===== config.mk =====
export PLATFORM = ihp-sg13g2
export DESIGN_NAME = flash_arbiter
export DESIGN_NICKNAME = d
export VERILOG_FILES = /design/src/rtl/flash_arb_pkg.sv /design/src/rtl/flash_arbiter_byte_packer.sv /design/src/rtl/flash_arbiter.sv
export SDC_FILE = /design/constraint.sdc
export NUM_CORES = 1
export LEC_CHECK = 0
export BUFFER_PORTS_ARGS = -buffer_cell sg13g2_buf_1
export CELL_PAD_IN_SITES_DETAIL_PLACEMENT = 1
export CELL_PAD_IN_SITES_GLOBAL_PLACEMENT = 2
export CORE_MARGIN = 24
export CORE_UTILIZATION = 37
export CTS_CLUSTER_SIZE = 7
export DETAILED_ROUTE_END_ITERATION = 10
export PLACE_DENSITY = 0.8
export SYNTH_ARGS = -nofsm -noshare
export SYNTH_HDL_FRONTEND = slang
export SYNTH_SLANG_ARGS = --single-unit

===== constraint.sdc =====
create_clock -name CLK_CPU -period 1.72 [get_ports CLK_CPU]
set_clock_uncertainty 0.1 [all_clocks]
set_input_delay 0.172 -clock CLK_CPU [delete_from_list [all_inputs] [get_ports CLK_CPU]]
set_output_delay 0.172 -clock CLK_CPU [all_outputs]
set_load 0.02 [all_outputs]

===== src/rtl/flash_arb_pkg.sv =====
// Shared types and constants for the flash read-engine arbiter.
package flash_arb_pkg;

    localparam int ADDR_W    = 24;
    localparam int MAX_WORDS = 8;

    typedef enum logic [1:0] {
        IDLE   = 2'd0,
        ISSUE  = 2'd1,
        STREAM = 2'd2,
        FINISH = 2'd3
    } arb_state_t;

    typedef enum logic {
        OWN_I = 1'b0,
        OWN_D = 1'b1
    } owner_t;

    // A zero-length request still fetches one word; long requests stop at one line.
    function automatic logic [3:0] clamp_words(input logic [3:0] words,
                                               input logic [3:0] max_words);
        logic [3:0] result;
        if (words == 4'd0) begin
            result = 4'd1;
        end else if (words > max_words) begin
            result = max_words;
        end else begin
            result = words;
        end
        return result;
    endfunction

endpackage


===== src/rtl/flash_arbiter_byte_packer.sv =====
// Packs a byte stream into little-endian 32-bit words. The completed word is
// presented combinationally on the cycle its fourth byte arrives so the owner
// can register it without an extra stage.
module byte_packer (
    input  logic        clk,
    input  logic        rst_n,
    input  logic        clear,
    input  logic        byte_valid,
    input  logic [7:0]  data_byte,
    output logic [31:0] word,
    output logic        word_valid
);

    logic [1:0]  cnt_r;
    logic [23:0] shift_r;

    // Byte position counter and storage for the first three bytes of a word.
    always_ff @(posedge clk or negedge rst_n) begin
        if (!rst_n) begin
            cnt_r   <= 2'd0;
            shift_r <= 24'd0;
        end else if (clear) begin
            cnt_r   <= 2'd0;
            shift_r <= 24'd0;
        end else if (byte_valid) begin
            cnt_r <= cnt_r + 2'd1;
            case (cnt_r)
                2'd0:    shift_r[7:0]   <= data_byte;
                2'd1:    shift_r[15:8]  <= data_byte;
                2'd2:    shift_r[23:16] <= data_byte;
                default: shift_r        <= shift_r;
            endcase
        end
    end

    assign word       = {data_byte, shift_r};
    assign word_valid = byte_valid && (cnt_r == 2'd3);

endmodule


===== src/rtl/flash_arbiter.sv =====
// Arbitrates the single SPI flash read engine between the instruction and
// data refill paths, round-robin on ties, and streams packed words back to
// the granted side with a four-phase req/done handshake.
module flash_arbiter #(
    parameter int ADDR_W    = flash_arb_pkg::ADDR_W,
    parameter int MAX_WORDS = flash_arb_pkg::MAX_WORDS
) (
    input  logic              CLK_CPU,
    input  logic              resetn,
    input  logic              i_req,
    input  logic [ADDR_W-1:0] i_addr,
    input  logic [3:0]        i_words,
    output logic [31:0]       i_rdata,
    output logic              i_rvalid,
    output logic              i_done,
    input  logic              d_req,
    input  logic [ADDR_W-1:0] d_addr,
    input  logic [3:0]        d_words,
    output logic [31:0]       d_rdata,
    output logic              d_rvalid,
    output logic              d_done,
    output logic              err,
    output logic              busy,
    output logic              flash_start,
    output logic [ADDR_W-1:0] flash_addr,
    output logic [5:0]        flash_nbytes,
    input  logic              flash_busy,
    input  logic              flash_byte_valid,
    input  logic [7:0]        flash_byte,
    input  logic              flash_done
);

    import flash_arb_pkg::*;

    localparam logic [3:0] MAX_W4 = 4'(MAX_WORDS);

    arb_state_t        state_r;
    arb_state_t        state_next_s;
    owner_t            owner_r;
    owner_t            last_r;
    owner_t            grant_owner_s;
    logic              grant_s;
    logic              start_next_s;
    logic              err_next_s;
    logic              owner_req_s;
    logic [ADDR_W-1:0] req_addr_s;
    logic [3:0]        req_words_s;
    logic [3:0]        clamped_words_s;
    logic [3:0]        words_r;
    logic [3:0]        word_cnt_r;
    logic [ADDR_W-1:0] flash_addr_r;
    logic [5:0]        flash_nbytes_r;
    logic              flash_start_r;
    logic              busy_r;
    logic              err_r;
    logic              i_rvalid_r;
    logic              d_rvalid_r;
    logic              i_done_r;
    logic              d_done_r;
    logic [31:0]       i_rdata_r;
    logic [31:0]       d_rdata_r;
    logic [31:0]       packed_word_s;
    logic              pack_clear_s;
    logic              pack_valid_s;
    logic              word_valid_s;
    logic              all_words_s;
    logic              last_word_s;

    assign owner_req_s     = (owner_r == OWN_I) ? i_req : d_req;
    assign req_addr_s      = (grant_owner_s == OWN_I) ? i_addr : d_addr;
    assign req_words_s     = (grant_owner_s == OWN_I) ? i_words : d_words;
    assign clamped_words_s = clamp_words(req_words_s, MAX_W4);
    assign all_words_s     = (word_cnt_r == words_r);
    assign pack_clear_s    = (state_r == ISSUE);
    // Bytes past the requested length never reach the packer.
    assign pack_valid_s    = flash_byte_valid && (state_r == STREAM) && !all_words_s;
    assign last_word_s     = word_valid_s && ((word_cnt_r + 4'd1) == words_r);

    byte_packer u_packer (
        .clk        (CLK_CPU),
        .rst_n      (resetn),
        .clear      (pack_clear_s),
        .byte_valid (pack_valid_s),
        .data_byte  (flash_byte),
        .word       (packed_word_s),
        .word_valid (word_valid_s)
    );

    // Arbitration state register.
    always_ff @(posedge CLK_CPU or negedge resetn) begin
        if (!resetn) begin
            state_r <= IDLE;
        end else begin
            state_r <= state_next_s;
        end
    end

    // Next state, grant decision, command pulse and error flag.
    always_comb begin
        state_next_s  = state_r;
        grant_s       = 1'b0;
        grant_owner_s = owner_r;
        start_next_s  = 1'b0;
        err_next_s    = err_r;
        case (state_r)
            IDLE: begin
                if (i_req || d_req) begin
                    grant_s      = 1'b1;
                    state_next_s = ISSUE;
                    start_next_s = !flash_busy;
                    if (i_req && d_req) begin
                        grant_owner_s = (last_r == OWN_I) ? OWN_D : OWN_I;
                    end else if (d_req) begin
                        grant_owner_s = OWN_D;
                    end else begin
                        grant_owner_s = OWN_I;
                    end
                end else begin
                    state_next_s = IDLE;
                end
            end
            ISSUE: begin
                // The command went out last cycle; wait for the engine if it was busy.
                if (flash_start_r) begin
                    state_next_s = STREAM;
                end else if (!flash_busy) begin
                    start_next_s = 1'b1;
                end else begin
                    state_next_s = ISSUE;
                end
            end
            STREAM: begin
                // The engine's done ends the burst; short if words are still owed.
                if (flash_done) begin
                    state_next_s = FINISH;
                    err_next_s   = !(all_words_s || last_word_s);
                end else begin
                    state_next_s = STREAM;
                end
            end
            FINISH: begin
                if (!owner_req_s) begin
                    state_next_s = IDLE;
                    err_next_s   = 1'b0;
                end else begin
                    state_next_s = FINISH;
                end
            end
            default: begin
                state_next_s = IDLE;
            end
        endcase
    end

    // Burst context latched at grant: owner, aligned address, clamped length.
    always_ff @(posedge CLK_CPU or negedge resetn) begin
        if (!resetn) begin
            owner_r        <= OWN_I;
            words_r        <= 4'd0;
            flash_addr_r   <= '0;
            flash_nbytes_r <= 6'd0;
        end else if (grant_s) begin
            owner_r        <= grant_owner_s;
            words_r        <= clamped_words_s;
            flash_addr_r   <= {req_addr_s[ADDR_W-1:2], 2'b00};
            flash_nbytes_r <= {clamped_words_s, 2'b00};
        end
    end

    // Delivered-word counter and round-robin history.
    always_ff @(posedge CLK_CPU or negedge resetn) begin
        if (!resetn) begin
            word_cnt_r <= 4'd0;
            last_r     <= OWN_I;
        end else begin
            if (state_r == ISSUE) begin
                word_cnt_r <= 4'd0;
            end else if (word_valid_s) begin
                word_cnt_r <= word_cnt_r + 4'd1;
            end
            if ((state_r == STREAM) && (state_next_s == FINISH)) begin
                last_r <= owner_r;
            end
        end
    end

    // Registered handshake and status outputs.
    always_ff @(posedge CLK_CPU or negedge resetn) begin
        if (!resetn) begin
            flash_start_r <= 1'b0;
            busy_r        <= 1'b0;
            err_r         <= 1'b0;
            i_done_r      <= 1'b0;
            d_done_r      <= 1'b0;
        end else begin
            flash_start_r <= start_next_s;
            busy_r        <= (state_next_s != IDLE);
            err_r         <= err_next_s;
            i_done_r      <= (state_next_s == FINISH) && (owner_r == OWN_I);
            d_done_r      <= (state_next_s == FINISH) && (owner_r == OWN_D);
        end
    end

    // Registered word return to whichever side owns the burst.
    always_ff @(posedge CLK_CPU or negedge resetn) begin
        if (!resetn) begin
            i_rvalid_r <= 1'b0;
            d_rvalid_r <= 1'b0;
            i_rdata_r  <= 32'd0;
            d_rdata_r  <= 32'd0;
        end else begin
            i_rvalid_r <= word_valid_s && (owner_r == OWN_I);
            d_rvalid_r <= word_valid_s && (owner_r == OWN_D);
            if (word_valid_s && (owner_r == OWN_I)) begin
                i_rdata_r <= packed_word_s;
            end
            if (word_valid_s && (owner_r == OWN_D)) begin
                d_rdata_r <= packed_word_s;
            end
        end
    end

    assign i_rdata      = i_rdata_r;
    assign i_rvalid     = i_rvalid_r;
    assign i_done       = i_done_r;
    assign d_rdata      = d_rdata_r;
    assign d_rvalid     = d_rvalid_r;
    assign d_done       = d_done_r;
    assign err          = err_r;
    assign busy         = busy_r;
    assign flash_start  = flash_start_r;
    assign flash_addr   = flash_addr_r;
    assign flash_nbytes = flash_nbytes_r;

endmodule

Word level (Yosys, flattened, before mapping)
Cells that the tools add are included.
Word-level totals
  register bits after elaboration: 131
  bits of input ports: 71
  output and inout bits: 101
  logic and storage cells: 97
Operators by class
  $add $sub $neg: 2
  order comparisons: 1
  equal/unequal tests: 11
  mux-type cells: 34
  bitwise logic cells: 1
  reduce and logical (&&, ||, !) cells: 29
Operators with widths (count)
  $mux W24: 3
  $mux W8: 3
  $mux W4: 5
  $mux W1: 15
  $reduce_bool A2 Y1: 7
  $eq A2 B2 Y1 const B: 5
  $logic_and A1 B1 Y1: 10
  $mux W2: 5
  $eq A4 B4 Y1: 2
  $pmux W2 S4: 1
  $reduce_and A2 Y1: 3
  $add A4 B1 Y4 const B: 1
  $eq A2 B1 Y1 const B: 2
  $gt A4 B4 Y1 const B: 1
  $logic_not A2 Y1: 2
  $logic_not A4 Y1: 1
  $ne A2 B2 Y1 const B: 2
  $pmux W1 S2: 2
  $logic_not A1 Y1: 3
  $reduce_and A3 Y1: 1
  $add A2 B1 Y2 const B: 1
  $logic_or A1 B1 Y1: 2
  $not A1 Y1: 1

Logic depth before layout (Yosys ltp)
Gate-level depths: netlist of the first run.
  word-level depth: 9
  depth in mapped cells: 9
  gate-level depth less buffers: 5

Modules after synthesis
A second synthesis of the first run with hierarchy kept.
Second synthesis, totals
  cell total of the unflattened synthesis: 467
  area, all modules: 10294.9 um^2
By module, submodules not included
  flash_arbiter: instances 1, cells each 360, area each 8057.7 um^2, sequential area each 5143.8 um^2
  byte_packer: instances 1, cells each 107, area each 2237.2 um^2, sequential area each 1273.7 um^2

Least setup slack after synthesis of the first run
Ideal clock, no wire load.
  path type: reg2reg
  from: reg, netlist name flash_nbytes[3]
  to: reg u_packer.shift_r[0]
  setup time: 0.118 ns
  arrival: 1.100 ns
  data required time: 1.502 ns
  setup slack: 0.402 ns
  stages on the path, launching flop included: 8
  path buffers: 2
  clock period less this slack: 1.318 ns
  cells stage by stage: dfrbpq_1 -> buf_2 -> xor2_1 -> nor4_2 -> or3_1 -> buf_4 -> mux2_1 -> and2_1
RTL lines
  end signal, assigned: RTL line flash_arbiter_byte_packer.sv:28  | 2'd0: shift_r[7:0] <= data_byte;
  end signal, assigned: RTL line flash_arbiter_byte_packer.sv:31  | default: shift_r <= shift_r;
  end, declared: RTL line flash_arbiter_byte_packer.sv:15  | logic [23:0] shift_r;

==> results of run 1 <==
[cells in the final DEF, fill, tap and decap left out, types with 3 or more instances in the layout]
cell           count
dfrbpq_1         131
nand3b_1           3
nand3_1            3
inv_1             15
nand2_2            4
tielo              4
and2_1             9
nor2_2             3
nor2b_1            4
nand2b_1           9
nor3_1             8
nor4_1             3
xor2_1             4
nand2_1           31
buf_4              3
o21ai_1           23
nor2_1            11
buf_2              8
a21oi_1           13
buf_8             34
xnor2_1            5
dlygate4sd3_1     62
buf_1            220
a21oi_2            8
buf_16            16
mux2_1           120
[worst paths after layout]
path / slack, ps / endpoint / start / depth (start not counted)
worst max-delay path: 150 / i_rdata[14] / flash_nbytes[4] / 6
worst min-delay path: 20 / flash_addr[15] / i_addr[15] / 3
worst max register to register: 150 / i_rdata[14] / flash_nbytes[4] / 6
worst min register to register: 190 / last_r / last_r / 2
max in group asynchronous: 960 / flash_addr[15] / resetn / 3
min in group asynchronous: 90 / flash_nbytes[4] / resetn / 1
[metrics by stage]
| step | setup TNS, ps | cells | power, mW | util [%] |
|---|---|---|---|---|
| floorplan | 0 | 452 | 6.065 | - |
| global placement | 0 | 645 | 6.572 | 42.02 |
| detailed placement | 0 | 645 | 6.624 | 42.02 |
| CTS | 0 | 756 | 10.63 | 50.84 |
| global route | -21.96 | 766 | 11.04 | 51.26 |
| finish | 0 | 766 | 10.62 | 51.26 |
[report_power, final]
part / internal [mW] / switching, mW
clock: 2.76 / 1.11
combinational: 0.824 / 0.995
sequential: 4.74 / 0.190
total: 8.32 / 2.30
[state kept, by name (all words and copies together) (netlist names), 2 cells and up]
signal	cells
state_r	2
word_cnt_r	4
flash_addr	22
flash_nbytes	4
i_rdata	32
u_packer.cnt_r	2
u_packer.shift_r	24
d_rdata	32
[metal layers]
layer / share of wire, % / GRT usage (%) / vias to the layer above
Metal3: 44 / 11.50 / 31
Metal5: 0 / 0 / -
Metal4: 0.60 / 0 / 0
Metal1: - / - / 2296
Metal2: 56 / 18.35 / 2115
[timing repair]
item                                    CTS  global route
endpoints found under the setup margin    0            45
hold buffers                             59             3
setup buffers                             0             7
gates resized for setup                   0             5
hold endpoints to repair                 49             4
[tightest hold or removal path, stage by stage]
cell	delay (ps)
buf_1	50
mux2_1	100
mux2_1	100
[final cells by class]
cell class	count	area [sq um]
clock buffer	49	1504
clock inverter	3	16.33
fill	1750	13740
inverter	12	65.32
multi-input combinational	273	3663
sequential	131	6418
tie	4	29.03
timing repair buffer	294	2749
[cell families after synthesis]
logic type,share of synthesized area (%)
simple gates,8.288
buf+inv,5.412
compound gates,4.390
other cells,0.06807
xor+xnor,1.225
flops,60.19
mux,20.42
==> impl_metrics.tcl, run 1 <==
set metrics [dict create \
    status "complete, but fails checks" \
    violations "max-fanout violations" \
    mappedNetlistArea_sq_um 10660 \
    die_area_sq_um 47420 \
    peakVddDrop_v 0.02138 \
    wl_metal2_microns 14460 \
    antenna_found_initial 0 \
    grt_max_degree 17 \
    wl_metal3_microns 11250 \
    worst_slew_pin_slew_ps 310.5 \
    drtIter0Drc 213 \
    path_cells "xor2_1, nor4_2, buf_2, nor3_2, buf_1, mux2_1" \
    grt-ovfl-total 0 \
    portBuffers 163 \
    grt_pass1_vias 4869 \
    hpwl_microns 18720 \
    ant_nets 0 \
    max_stage_delay_ps 270 \
    synth-warning-count 1 \
    die_w_microns 217.8 \
    cts_made_buffers 49 \
    pre_cts_slack_ps 30.63 \
    track_usage_pct 7.280 \
    route.vias.total 4442 \
    fin_area_sq_um 14440 \
    wl_metal4_microns 154 \
    firstDrtPassIters 4 \
    clkTransAtPathRegs_ps 20 \
    clock-sinks 131 \
    cp-start-kind "register" \
    avgViaCountPerCell 5.799 \
    placementRows 44 \
    cellLeakagePower_nw 905.9 \
    path_delay_family "buffers and inverters" \
    crit_arrival_ps 1720 \
    finalHoldViolCount 0 \
    drv_fanout 1 \
    setup_ws_ps 154.7 \
    wl_microns 25860 \
    io_pins 172 \
    setup_viol 0 \
    rsz0062_at_grt "true" \
    slew_headroom_pct 87.62 \
    drive_above_1_share_pct 10.57 \
    ys_top_cells_by_area "dfrbpq_1, mux2_1, nand2_1" \
    yosysMostFrequentCell "dfrbpq_1" \
    area_growth_pct 35.48 \
    diodes 0 \
    synth.avg_cell_area_sq_um 23.74 \
    nets 836 \
    dpl-instance-area_sq_um 11840 \
    nWellTaps 0 \
    drv_cap 0 \
    seq_area_frac_synth_pct 60.19 \
    fmax_mhz 638.9 \
    start_util_pct 37.83 \
    min_period_ps 1565 \
    ys_ff_latch 131 \
    grt_pass1_wl_microns 38480 \
    cts_root_buf "buf_8" \
    netlist.area_leader.share_pct 60.19 \
    yosysTopAreaCell "dfrbpq_1" \
    cts_tree "done" \
    h-tree-depth 5 \
    core_area_sq_um 28180 \
    wl_per_cell_microns 33.76 \
    critPathBufInv 2 \
    gp_congestion 0.5663 \
    critPathCaptureType "register" \
    yosys_most_used_dff "dfrbpq_1" \
    timing.hold.ws_ps 24.91 \
    hp-class "input pin to register" \
    cts_buffer_depth 3 \
    post-route-period-util_pct 91.00 \
    synth_cells 449 \
    crit_type "register to register" \
    fp.dieH_microns 217.8 \
    drv_slew 0 \
    drc 0 \
    synthTopCellsByCount "dfrbpq_1, mux2_1, nand2_1" \
    power_per_cell_area_nw_per_um2 735.5 \
    crit_path_max_fanout 8 \
    cp_slowest_cell "buf_1" \
    critPathRequiredTime_ps 1880 \
    clk_latency_ps 380 \
    synth_cell_types 34 \
]
No activity file was read; power rests on OpenSTA's default activity.
==> run 2: changes to the inputs <==
--- a/config.mk
+++ b/config.mk
@@ -12,7 +12,7 @@
 export CORE_UTILIZATION = 37
 export CTS_CLUSTER_SIZE = 7
 export DETAILED_ROUTE_END_ITERATION = 10
-export PLACE_DENSITY = 0.8
+export PLACE_DENSITY_LB_ADDON = 0.2
 export SYNTH_ARGS = -nofsm -noshare
 export SYNTH_HDL_FRONTEND = slang
 export SYNTH_SLANG_ARGS = --single-unit
==> run 2 against run 1 <==
Net effect: the flow still finishes with violations (max-fanout violations); via count shrank 1.7%; critical path type unchanged; largest cell class unchanged; sequential power is essentially flat; highest routed layer unchanged; count of clock-buffer cells in the layout is the same; global-route usage shrank 0.075 points; setup slack lost 40 ps; worst hold slack gained 3.9 ps.
==> impl_metrics.tcl, run 2 (synthesis results as in run 1) <==
set metrics [dict create \
    start_util_pct 37.83 \
    firstDrtPassIters 4 \
    area_growth_pct 35.77 \
    portBuffers 163 \
    power_mw 10.62 \
    crit_path_max_fanout 8 \
    crit_type "register to register" \
    fin_cells 764 \
    critPathRequiredTime_ps 1860 \
    die_area_sq_um 47420 \
    rr_endpoint "flash_addr[13]" \
    grt_pass1_vias 4920 \
    placementRows 44 \
    h-tree-depth 5 \
    drive_above_1_share_pct 11.52 \
    startpoint "state_r[1]" \
    cts_tree "done" \
    drv_cap 0 \
    grt_max_degree 17 \
    crit_arrival_ps 1740 \
    nets 834 \
    peakVddDrop_v 0.006346 \
    clk_latency_ps 370 \
    avgViaCountPerCell 5.713 \
    power_per_cell_area_nw_per_um2 733.5 \
    slew_headroom_pct 76.30 \
    worst_slew_pin_slew_ps 594.2 \
    route.vias.total 4365 \
    critPathCaptureType "register" \
    diodes 0 \
    status "complete, but fails checks" \
    clkTransAtPathRegs_ps 20 \
    wl_microns 25640 \
    violations "max-fanout violations" \
    drv_slew 0 \
    antenna_found_initial 0 \
    io_pins 172 \
    r2r_start "state_r[1]" \
    drc 0 \
    fin_area_sq_um 14480 \
    fp.dieH_microns 217.8 \
    hpwl_microns 18770 \
    wl_per_cell_microns 33.56 \
    cts_made_buffers 49 \
    hp-class "input pin to register" \
    dpl-instance-area_sq_um 11950 \
    most-common-layout-cells "buf_1, dfrbpq_1, mux2_1" \
    fillers 1740 \
    gp_congestion 0.5887 \
    r2r_setup_slack_ps 120 \
    setup_viol 0 \
    ff2ff_path_depth 6 \
    drv_fanout 1 \
    post-route-period-util_pct 93.30 \
    drtIter0Drc 156 \
    ant_nets 0 \
    wl_metal2_microns 13760 \
    nWellTaps 0 \
    rsz0062_at_grt "false" \
    grt-ovfl-total 0 \
    crit_end "flash_addr[13]" \
    wl_metal3_microns 11470 \
    finalHoldViolCount 0 \
    post-place-cells 650 \
    cp-start-kind "register" \
    clock-sinks 131 \
    cts_root_buf "buf_8" \
    grt_pass1_wl_microns 38050 \
    cts_buffer_depth 3 \
    fmax_mhz 623.1 \
    min_period_ps 1605 \
    setup_tns_ps 0 \
    cellLeakagePower_nw 912.8 \
    wl_metal4_microns 406 \
    core_area_sq_um 28180 \
    die_w_microns 217.8 \
    layout_commonest_cell "buf_1" \
    track_usage_pct 7.205 \
]
-- run 2: cell types whose count changed in the layout (fill, tap and decap cells not counted), sizes merged --
cell / previous run / this run
dlygate4sd3: 62 / 59
buf: 281 / 282
-- run 2: where the power goes --
| group | internal (mW) | switching (mW) | total (mW) |
|---|---|---|---|
| registers | 4.74 | 0.179 | 4.92 |
| clock network | 2.76 | 1.11 | 3.87 |
| logic | 0.822 | 1.01 | 1.83 |
-- run 2: per-stage QoR --
stage | hold slack, ps | util, % | setup slack, ps
4_1_cts | 1.471 | 51.23 | 30.83
5_1_grt | 34.05 | 51.36 | 2.944
3_3_place_gp | 175.8 | 42.42 | 71.62
3_5_place_dp | 179.9 | 42.42 | 36.22
6_report | 28.80 | 51.36 | 115.2
2_1_floorplan | 124.8 | - | 401.9
-- run 2: worst min-delay path by stage --
stage / startpoint / endpoint / slack (ps) / cells past startpoint
floorplan: flash_busy / flash_start / 120 / 1
global placement: last_r / last_r / 180 / 2
detailed placement: last_r / last_r / 180 / 2
CTS: d_addr[3] / flash_addr[3] / 1 / 3
global route: d_addr[3] / flash_addr[3] / 30 / 3
finish: d_words[0] / flash_nbytes[2] / 30 / 4
-- run 2: critical path, cell delays in order (launching register included) --
cell	delay, ps
dfrbpq_1	170
buf_1	140
nor2_1	150
and3_2	240
mux2_1	180
dlygate4sd3_1	380
mux2_1	110
-- run 2: repair_timing --
action / CTS / global route
setup endpoints to repair: 0 / 18
resized for setup: 0 / 1
hold endpoints to repair: 54 / 0
setup buffers: 0 / 3
hold buffers: 59 / 0
-- run 2: area by class of cell --
cell class	instances	area [sq um]	area share, %
Inverter	12	65.32	0.4512
Clock inverter	3	16.33	0.1128
Sequential cell	131	6418	44.33
Timing Repair Buffer	292	2783	19.23
Multi-Input combinational cell	273	3660	25.28
Clock buffer	49	1504	10.39
Tie cell	4	29.03	0.2006
-- run 2: layer usage --
metal   global-route usage [%]  up-vias  part of all wire, %
Metal1                       -     2288                    -
Metal4                 0.05531        0                  1.6
Metal2                   17.98     2027                   54
Metal3                   11.48       50                   45
Metal5                       0        -                    0
==> run 3: changes to the inputs <==
==> constraint.sdc (replaced) <==
create_clock -name CLK_CPU -period 1.7 [get_ports CLK_CPU]
set_clock_uncertainty 0.1 [all_clocks]
set_input_delay 0.17 -clock CLK_CPU [delete_from_list [all_inputs] [get_ports CLK_CPU]]
set_output_delay 0.17 -clock CLK_CPU [all_outputs]
set_load 0.02 [all_outputs]
==> run 3 against run 2 <==
Net effect: the run still ends with max-fanout violations unresolved; register-to-register slack is essentially flat; setup slack gained 6.8 ps; design area shrank 0.40%; sequential cell count is the same; wire length shrank 0.72%; global-route usage is essentially flat; final cell count shrank 0.52%; via count grew 1.0%; sequential power grew 1%; largest cell class unchanged; highest routed layer unchanged.
==> impl_metrics.tcl, run 3 (synthesis results as in run 1) <==
set metrics [dict create \
    status "complete, but fails checks" \
    violations "max-fanout violations" \
    cts_buffer_depth 3 \
    gp_congestion 0.5845 \
    pwr-share-comb_pct 17.0 \
    max_stage_delay_ps 380 \
    path_delay_family "buffers and inverters" \
    slew_headroom_pct 84.81 \
    cts_root_buf "buf_8" \
    setup_tns_ps 0 \
    r2r_start "state_r[0]" \
    diodes 0 \
    crit_type "register to register" \
    clock-sinks 131 \
    finalHoldViolCount 0 \
    firstDrtPassIters 4 \
    core_area_sq_um 28180 \
    drc 0 \
    hpwl_microns 18570 \
    crit_arrival_ps 1720 \
    drv_cap 0 \
    fp.dieH_microns 217.8 \
    switching_share_pct 21.55 \
    wl_metal4_microns 593 \
    p_seq_share_pct 46.5 \
    grt_pass1_vias 4954 \
    wl_metal3_microns 11650 \
    cp_common_cell "mux2_1" \
    nWellTaps 0 \
    drv_slew 0 \
    ff2ff_path_depth 6 \
    top_layer "Metal4" \
    fin_cells 760 \
    grt_pass1_wl_microns 38130 \
    p_sw_mw 2.306 \
    cts_tree "done" \
    cellLeakagePower_nw 910.9 \
    peakVddDrop_v 0.008755 \
    route.vias.total 4409 \
    setup_viol 0 \
    power_mw 10.70 \
    die_w_microns 217.8 \
    layout_commonest_cell "buf_1" \
    portBuffers 163 \
    clk_latency_ps 370 \
    h-tree-depth 5 \
    hp-class "input pin to register" \
    r2r_setup_slack_ps 120 \
    crit_path_max_fanout 7 \
    start_util_pct 37.83 \
    io_pins 172 \
    die_area_sq_um 47420 \
    cp-start-kind "register" \
    critPathBufInv 2 \
    area_growth_pct 35.23 \
    worst_slew_pin_slew_ps 380.9 \
    grt_max_degree 17 \
    ant_nets 0 \
    drv_fanout 1 \
    wl_per_cell_microns 33.49 \
    avgViaCountPerCell 5.801 \
    postCtsSetupBuffers 0 \
    intPower_mw 8.393 \
    startpoint "state_r[0]" \
    drtIter0Drc 180 \
    post-route-period-util_pct 92.82 \
    grt-ovfl-total 0 \
    nets 830 \
    most-common-layout-cells "buf_1, dfrbpq_1, mux2_1" \
    clkPwrFrac_pct 36.5 \
    placementRows 44 \
    critical_path_depth 6 \
    rr_endpoint "flash_addr[13]" \
    antenna_found_initial 0 \
    rsz0062_at_grt "false" \
    wl_metal2_microns 13210 \
    post-place-cells 650 \
    wl_microns 25450 \
    fmax_mhz 633.7 \
    clkTransAtPathRegs_ps 30 \
    power_per_cell_area_nw_per_um2 742.1 \
    crit_end "flash_addr[13]" \
    min_period_ps 1578 \
    track_usage_pct 7.191 \
    path_cells "buf_1, nor2_1, and3_2, mux2_1, dlygate4sd3_1, mux2_1" \
    drive_above_1_share_pct 11.45 \
    cts_made_buffers 49 \
    critPathRequiredTime_ps 1850 \
    min-delay-start "i_addr[11]" \
    cp_slowest_cell "dlygate4sd3_1" \
    critPathCaptureType "register" \
]
-- run 3: cell count changes in the layout (fill, tap and decap cells not counted) --
| cell | change |
|---|---|
| buf_1 | -2 |
| dlygate4sd3_1 | -1 |
| buf_8 | -2 |
| buf_4 | +2 |
| buf_2 | -1 |
-- run 3: timing repair --
| item | 4_1_cts | 5_1_grt |
|---|---|---|
| resized for setup | 0 | 2 |
| hold buffers | 58 | 0 |
| endpoints found under the setup margin | 0 | 5 |
| hold endpoints to repair | 47 | 0 |
-- run 3: stage by stage --
stage,utilization [%],hold WS (ps),setup slack (ps),cell area [sq um]
after floorplan,-,122.8,381.9,10680
after global placement,42.40,177.4,182.1,11950
after detailed placement,42.40,183.4,154.4,11950
after CTS,51.15,0.4208,86.65,14420
after global routing,51.16,0.6680,18.91,14420
final,51.16,14.34,122.0,14420
-- run 3: worst min-delay path by stage --
stage / slack [ps] / endpoint / cells past startpoint
after global placement: 180 / last_r / 2
after global routing: 0.7 / flash_addr[14] / 3
after detailed placement: 180 / flash_start / 2
after floorplan: 120 / flash_start / 1
final: 10 / flash_addr[11] / 3
after CTS: 0.4 / flash_addr[22] / 3
-- run 3: power by group through the flow --
stage	Clock (mW)	Sequential, mW	Combinational (mW)
4_1_cts	3.96	4.98	1.83
3_5_place_dp	0	5.00	1.74
3_3_place_gp	0	5.00	1.70
6_report	3.91	4.97	1.82
5_1_grt	4.11	5.02	1.99
2_1_floorplan	0	5.17	0.971
-- run 3: layout make-up --
type	count	area, sq um
Fill cell	1745	13760
Tie cell	4	29.03
Timing Repair Buffer	288	2725
Multi-Input combinational cell	273	3660
Sequential cell	131	6418
Inverter	12	65.32
Clock buffer	49	1504
Clock inverter	3	16.33
-- run 3: worst reg2reg max path, stage delays in order (launching register included) --
cell and delay (ps):
dfrbpq_1 180, buf_1 140, nor2_1 130, and3_2 230
mux2_1 190, dlygate4sd3_1 380, mux2_1 110
-- run 3: metal layers --
layer	GRT usage (%)	vias up
Metal4	0.06453	0
Metal1	-	2278
Metal3	11.80	47
Metal2	17.50	2084
Metal5	0	-
